<file path="src/rtl/poly_voice_mixer.sv">
// Polyphonic triangle-wave tone engine: write-only command slave with a ROM lookup
// per note-on, per-voice phase accumulators, normalised mix and sigma-delta output.
module poly_voice_mixer #(
   parameter int NUM_VOICES = 8,
   parameter int ADDR_W     = 4,
   parameter int NOTE_W     = 7,
   parameter int W          = 16,
   parameter int SAMPLE_DIV = 1024
) (
   input  logic              ACLK,
   input  logic              ARESETn,
   input  logic [ADDR_W-1:0] AWADDR,
   input  logic              AWVALID,
   output logic              AWREADY,
   input  logic [NOTE_W-1:0] WDATA,
   input  logic              WVALID,
   output logic              WREADY,
   input  logic              BREADY,
   output logic              BVALID,
   output logic [1:0]        BRESP,
   output logic [NOTE_W-1:0] inc_addr,
   input  logic [W-1:0]      inc_data,
   output logic [W-1:0]      mix_sample,
   output logic              mix_valid,
   output logic              pdm_out
);
   localparam int LOG_N = $clog2(NUM_VOICES);
   localparam int IDX_W = ADDR_W - 1;
   localparam int MIX_W = W + LOG_N;
   localparam int CNT_W = $clog2(SAMPLE_DIV);
   localparam logic [IDX_W:0]   NV_LIM  = (IDX_W+1)'(NUM_VOICES);
   localparam logic [CNT_W-1:0] CNT_MAX = CNT_W'(SAMPLE_DIV - 1);
   localparam logic [W-1:0]     W_MSB   = {1'b1, {(W-1){1'b0}}};

   typedef enum logic [1:0] {IDLE, LOOKUP, UPDATE, RESP} state_t;

   // Triangle fold of the phase, then offset-binary to two's complement via MSB flip.
   function automatic logic signed [W-1:0] voice_sample(input logic [W-1:0] p);
      logic [W-2:0] u;
      u = p[W-1] ? ~p[W-2:0] : p[W-2:0];
      return {~u[W-2], u[W-3:0], 1'b0};
   endfunction

   function automatic logic signed [W-1:0] normalise(input logic signed [MIX_W-1:0] s);
      logic signed [MIX_W-1:0] q;
      q = s >>> LOG_N;
      return q[W-1:0];
   endfunction

   state_t              state;
   logic                aw_held, w_held;
   logic [ADDR_W-1:0]   addr_q;
   logic [NOTE_W-1:0]   note_q;
   logic                upd;
   logic [LOG_N-1:0]    upd_voice;

   assign upd       = (state == UPDATE);
   assign upd_voice = addr_q[LOG_N-1:0];

   always_ff @(posedge ACLK or negedge ARESETn) begin
      if (!ARESETn) begin
         state    <= IDLE;
         AWREADY  <= 1'b0;
         WREADY   <= 1'b0;
         aw_held  <= 1'b0;
         w_held   <= 1'b0;
         addr_q   <= '0;
         note_q   <= '0;
         BVALID   <= 1'b0;
         BRESP    <= 2'b00;
         inc_addr <= '0;
      end else begin
         case (state)
            IDLE: begin
               if (aw_held && w_held) begin
                  aw_held <= 1'b0;
                  w_held  <= 1'b0;
                  if ({1'b0, addr_q[IDX_W-1:0]} >= NV_LIM) begin
                     state  <= RESP;
                     BVALID <= 1'b1;
                     BRESP  <= 2'b10;
                  end else if (!addr_q[ADDR_W-1]) begin
                     state <= UPDATE;
                  end else begin
                     inc_addr <= note_q;
                     state    <= LOOKUP;
                  end
               end else begin
                  if (AWVALID && AWREADY) begin
                     addr_q  <= AWADDR;
                     aw_held <= 1'b1;
                     AWREADY <= 1'b0;
                  end else if (!aw_held) begin
                     AWREADY <= 1'b1;
                  end
                  if (WVALID && WREADY) begin
                     note_q <= WDATA;
                     w_held <= 1'b1;
                     WREADY <= 1'b0;
                  end else if (!w_held) begin
                     WREADY <= 1'b1;
                  end
               end
            end
            // registered ROM presents inc_data during UPDATE
            LOOKUP: state <= UPDATE;
            UPDATE: begin
               state  <= RESP;
               BVALID <= 1'b1;
               BRESP  <= 2'b00;
            end
            RESP: begin
               if (BREADY) begin
                  state   <= IDLE;
                  BVALID  <= 1'b0;
                  AWREADY <= 1'b1;
                  WREADY  <= 1'b1;
               end
            end
            default: state <= IDLE;
         endcase
      end
   end

   logic [CNT_W-1:0] tick_cnt;
   logic             tick;

   assign tick = (tick_cnt == CNT_MAX);

   always_ff @(posedge ACLK or negedge ARESETn) begin
      if (!ARESETn) tick_cnt <= '0;
      else          tick_cnt <= tick ? '0 : tick_cnt + 1'b1;
   end

   logic [W-1:0]          phase [NUM_VOICES];
   logic [W-1:0]          inc   [NUM_VOICES];
   logic [NUM_VOICES-1:0] active;

   // The command write comes last so it overrides a coincident tick on its voice.
   always_ff @(posedge ACLK or negedge ARESETn) begin
      if (!ARESETn) begin
         for (int i = 0; i < NUM_VOICES; i++) begin
            phase[i] <= '0;
            inc[i]   <= '0;
         end
         active <= '0;
      end else begin
         for (int i = 0; i < NUM_VOICES; i++)
            if (tick && active[i]) phase[i] <= phase[i] + inc[i];
         if (upd) begin
            if (addr_q[ADDR_W-1]) begin
               inc[upd_voice]    <= inc_data;
               phase[upd_voice]  <= '0;
               active[upd_voice] <= 1'b1;
            end else begin
               active[upd_voice] <= 1'b0;
            end
         end
      end
   end

   logic signed [MIX_W-1:0] sum_c;
   logic signed [W-1:0]     vs;

   always_comb begin
      sum_c = '0;
      vs    = '0;
      for (int i = 0; i < NUM_VOICES; i++) begin
         vs = voice_sample(phase[i]);
         if (active[i]) sum_c = sum_c + $signed({{LOG_N{vs[W-1]}}, vs});
      end
   end

   logic                    vld_p0, vld_p1;
   logic signed [MIX_W-1:0] sum_p1;

   always_ff @(posedge ACLK or negedge ARESETn) begin
      if (!ARESETn) begin
         vld_p0     <= 1'b0;
         vld_p1     <= 1'b0;
         sum_p1     <= '0;
         mix_valid  <= 1'b0;
         mix_sample <= '0;
      end else begin
         // p0: phases advanced by tick
         vld_p0 <= tick;
         // p1: voice sum over the advanced phases
         vld_p1 <= vld_p0;
         sum_p1 <= sum_c;
         // p2: normalised mix output
         mix_valid <= vld_p1;
         if (vld_p1) mix_sample <= normalise(sum_p1);
      end
   end

   logic [W-1:0] acc;
   logic [W:0]   sd_sum;

   assign sd_sum = {1'b0, acc} + {1'b0, mix_sample ^ W_MSB};

   always_ff @(posedge ACLK or negedge ARESETn) begin
      if (!ARESETn) begin
         acc     <= '0;
         pdm_out <= 1'b0;
      end else begin
         acc     <= sd_sum[W-1:0];
         pdm_out <= sd_sum[W];
      end
   end

endmodule

</file>
<file path="config.mk">
export PLATFORM = asap7
export DESIGN_NAME = poly_voice_mixer
export DESIGN_NICKNAME = d
export VERILOG_FILES = /design/src/rtl/poly_voice_mixer.sv
export SDC_FILE = /design/constraint.sdc
export NUM_CORES = 1
export LEC_CHECK = 0
export BUFFER_PORTS_ARGS = -buffer_cell BUFx2_ASAP7_75t_R
export CAP_MARGIN = 10
export CORE_ASPECT_RATIO = 1.1
export CORE_MARGIN = 2
export CORE_UTILIZATION = 50
export CORNER = TC
export DETAILED_ROUTE_END_ITERATION = 8
export PLACE_DENSITY = 0.66
export SLEW_MARGIN = 20
export SYNTH_ARGS = -nofsm -noshare
export SYNTH_HDL_FRONTEND = slang
export SYNTH_SLANG_ARGS = --single-unit
</file>
<file path="constraint.sdc">
# times in ps, capacitances in fF
create_clock -name ACLK -period 2050 [get_ports ACLK]
set_input_delay 410 -clock ACLK [delete_from_list [all_inputs] [get_ports ACLK]]
set_output_delay 410 -clock ACLK [all_outputs]
set_load 0.5 [all_outputs]
</file>
==> load_flow_metrics.sql <==
INSERT INTO impl_metrics (metric_group, metric, value, unit) VALUES
('sta', 'timing.final.crit_share', '88.4', '%'),
('sta', 'fin_tns_setup', '0', 'ps'),
('detailed_routing', 'drtAntennaViolNets', '0', ''),
('setup_path', 'worst-endpoint-arrival', '1885', 'ps'),
('sta', 'slew_violations', '0', ''),
('cts', 'cts_setup_buffers', '0', ''),
('worst_hold_path', 'timing.hold.worst.start', 'vld_p0', ''),
('setup_path', 'worstSetupPathType', 'reg -> reg', ''),
('cts', 'cts_tree', 'done', ''),
('setup_path', 'critPathBufInv', '3', ''),
('worst_hold_path', 'type_of_the_worst_min_delay_path', 'reg -> reg', ''),
('synth', 'yosys_warning_total', '1', ''),
('setup_path', 'critical_path.startpoint', 'phase[127]', ''),
('synth', 'synthCells', '3474', ''),
('detailed_routing', 'routed-wl-m4', '840', 'um'),
('sta', 'clock-skew-final', '12.5', 'ps'),
('detailed_routing', 'total_routed_wirelength', '9900', 'um'),
('floorplan', 'core_area', '916', 'um^2'),
('detailed_routing', 'm2Wirelength', '3840', 'um'),
('pwr', 'power_frac_seq', '31.0', '%'),
('placement', 'place.detailed.hpwl', '7500', 'um'),
('detailed_routing', 'top_layer_used', 'M7', ''),
('detailed_routing', 'first_drt_pass_iteration_count', '6', ''),
('synth', 'synth-seq-area-share', '28.6', '%'),
('floorplan', 'die-area', '1190', 'um^2'),
('placement', 'place_worst_setup_slack', '258', 'ps'),
('sta', 'layout_min_cycle_time', '1812', 'ps'),
('detailed_routing', 'drt_drc_violations_left', '0', ''),
('sta', 'setup_violations', '0', ''),
('sta', 'maxSlewHeadroom', '27.1', '%'),
('cts', 'clock-sinks', '351', ''),
('setup_path', 'crit_path_max_fanout', '20', ''),
('layout', 'layout-drive-gt1-share', '31.3', '%'),
('cts', 'clock_tree.htree_level_count', '1', ''),
('pwr', 'share_comb_of_total_power', '50.8', '%'),
('setup_path', 'critPathTopFamily', 'simple AND/OR/NAND/NOR gates', ''),
('detailed_routing', 'number_of_vias_in_the_routed_layout', '32200', ''),
('synth', 'yosys.cell_types.count', '55', ''),
('placement', 'port_buffers', '59', ''),
('global_routing', 'vias_in_the_first_global_route', '28000', ''),
('setup_path', 'startpoint_of_the_most_critical_register_to_register_path', 'phase[127]', ''),
('cts', 'cts_buffers', '21', ''),
('global_routing', 'grtUsageTotal', '9.61', '%'),
('synth', 'ys_async_sr_fraction', '100', '%'),
('sta', 'f_max', '0.552', 'GHz'),
('floorplan', 'start_util', '50.8', '%'),
('floorplan', 'pin_count', '62', ''),
('sta', 'worst-slew-pin-transition', '233', 'ps'),
('placement', 'gp_routability_congestion', '0.582', ''),
('layout', 'post-route-util', '53.3', '%'),
('detailed_routing', 'drt-wirelength-per-cell', '2.46', 'um'),
('pwr', 'pwr_density_cell', '1760', 'nW/um^2'),
('floorplan', 'rows', '117', ''),
('run_status', 'run_status', 'finished, final reports clean', ''),
('pwr', 'power_switching_share', '41.9', '%'),
('pwr', 'clockPowerShare', '18.2', '%'),
('pwr', 'leakage_power', '0.417', 'uW'),
('pwr', 'power.switching', '361', 'uW'),
('detailed_routing', 'drt_iter0_drc', '834', ''),
('synth', 'synth_ff_type', 'DFFASRHQNx1_ASAP7_75t_R', ''),
('cts', 'clock_latency', '100', 'ps'),
('setup_path', 'crit_slowest_cell', 'DFFASRHQNx1_ASAP7_75t_R', ''),
('flow_run', 'max-cap-violations', '0', ''),
('detailed_routing', 'm3RoutedLength', '5050', 'um'),
('sta', 'unrepaired_setup_endpoints_after_global_routing', 'no', ''),
('setup_path', 'cp-start-kind', 'register', ''),
('synth', 'synth.ff_latch_count', '351', ''),
('floorplan', 'chipHeight', '36.0', 'um'),
('sta', 'final_hold_viol_count', '0', ''),
('layout', 'num_antenna_cells', '0', ''),
('floorplan', 'x_dimension_of_the_die', '33.1', 'um');
==> layout make-up <==
cell class	count	area (um^2)	share of cell area, %
clock buffer	30	7.73	1.58
timing repair buffer	81	6.56	1.34
multi-input combinational	2617	304	62.2
tie	353	15.4	3.16
sequential	351	133	27.2
inverter	288	12.6	2.58
tap	293	8.54	1.75
clock inverter	8	0.787	0.161
==> worst register-to-register path: cells and delay by family (launching register included) <==
family	cells	stage delay, ps
fa+ha+maj	11	465
flops	1	144
buf+inv	3	80
compound gates	10	333
xor+xnor	5	223
simple gates	17	542
==> path summary, 6_finish.rpt <==
kind,slack [ps],endpoint,cells past startpoint
setup / recovery,238,sum_p1[17],46
hold / removal,47,vld_p1,1
setup reg to reg,238,sum_p1[17],46
hold reg to reg,47,vld_p1,1
max in group asynchronous,1448,phase[77],3
min in group asynchronous,321,tick_cnt[2],1
==> Yosys cell counts (83+ instances only) <==
cell | count | area [um^2]
AND2x2_ASAP7_75t_R | 159 | 13.9
AND3x1_ASAP7_75t_R | 212 | 18.5
AO21x1_ASAP7_75t_R | 237 | 20.7
BUFx2_ASAP7_75t_R | 203 | 14.8
DFFASRHQNx1_ASAP7_75t_R | 351 | 133
INVx1_ASAP7_75t_R | 288 | 12.6
MAJx2_ASAP7_75t_R | 218 | 28.6
NAND2x1_ASAP7_75t_R | 191 | 16.7
NOR2x1_ASAP7_75t_R | 189 | 16.5
OA211x2_ASAP7_75t_R | 83 | 9.68
OA21x2_ASAP7_75t_R | 110 | 11.2
OAI21x1_ASAP7_75t_R | 137 | 16.0
OR3x1_ASAP7_75t_R | 223 | 19.5
XNOR2x2_ASAP7_75t_R | 234 | 37.5
XOR2x2_ASAP7_75t_R | 97 | 15.6
==> through the flow <==
stage	cell area, um^2	hold slack, ps	power, uW
global route	488	46.8	895
global placement	480	47.3	706
finish	488	46.6	862
detailed placement	480	47.1	709
CTS	488	46.4	865
floorplan	481	46.6	660
==> sequential cells by signal, indices dropped and copies added, names as in the netlist, 2 cells and up <==
signal      flops
inc           128
phase         128
acc            16
mix_sample     16
sum_p1         16
tick_cnt       10
active          8
inc_addr        7
note_q          7
addr_q          4
state           2
==> cell usage in the layout, fill, tap and decap left out, types with 21 or more instances in the layout <==
cell type / instances
AOI21x1_ASAP7_75t_R: 33
AND4x1_ASAP7_75t_R: 39
TIEHIx1_ASAP7_75t_R: 351
XNOR2x2_ASAP7_75t_R: 234
INVx1_ASAP7_75t_R: 288
NOR3x1_ASAP7_75t_R: 28
AND2x2_ASAP7_75t_R: 159
BUFx2_ASAP7_75t_R: 60
AND3x1_ASAP7_75t_R: 212
OR2x2_ASAP7_75t_R: 57
MAJx2_ASAP7_75t_R: 218
OA31x2_ASAP7_75t_R: 22
AOI211x1_ASAP7_75t_R: 22
AO31x2_ASAP7_75t_R: 22
OR4x1_ASAP7_75t_R: 43
NAND2x1_ASAP7_75t_R: 191
FAx1_ASAP7_75t_R: 71
OAI21x1_ASAP7_75t_R: 137
OA211x2_ASAP7_75t_R: 83
BUFx3_ASAP7_75t_R: 21
NOR2x1_ASAP7_75t_R: 189
AO21x1_ASAP7_75t_R: 237
XOR2x2_ASAP7_75t_R: 97
OR3x1_ASAP7_75t_R: 223
NAND3x1_ASAP7_75t_R: 25
DFFASRHQNx1_ASAP7_75t_R: 351
AO221x1_ASAP7_75t_R: 26
OA21x2_ASAP7_75t_R: 110
==> per-layer routing <==
| layer | vias up | global-route usage, % |
|---|---|---|
| M1 | 12000 | - |
| M2 | 18600 | 23.6 |
| M5 | 4 | 1.29 |
| M3 | 1503 | 20.4 |
| M6 | 4 | 0 |
| M4 | 110 | 1.17 |
| M7 | - | 0 |
==> power groups by stage <==
stage	combinational, uW	sequential [uW]	clock [uW]
after floorplan	400	260	0
after global placement	435	271	0
after detailed placement	437	272	0
after CTS	439	268	158
after global routing	459	271	165
final	438	267	156
==> kinds of logic (layout without fill, tap and decap cells) <==
family | after synthesis | count (layout) | synth area share [%]
xor gates and xnor gates | 339 | 339 | 11.7
AOI/OAI and AO/OA | 777 | 777 | 20.1
other | 2 | 353 | 0.0188
DFF | 351 | 351 | 28.6
buffers and inverters | 504 | 407 | 6.20
and+or+nand+nor | 1212 | 1212 | 24.2
adders and majority gates | 289 | 289 | 9.26
Note: power is estimated with default switching activity, not from simulation.
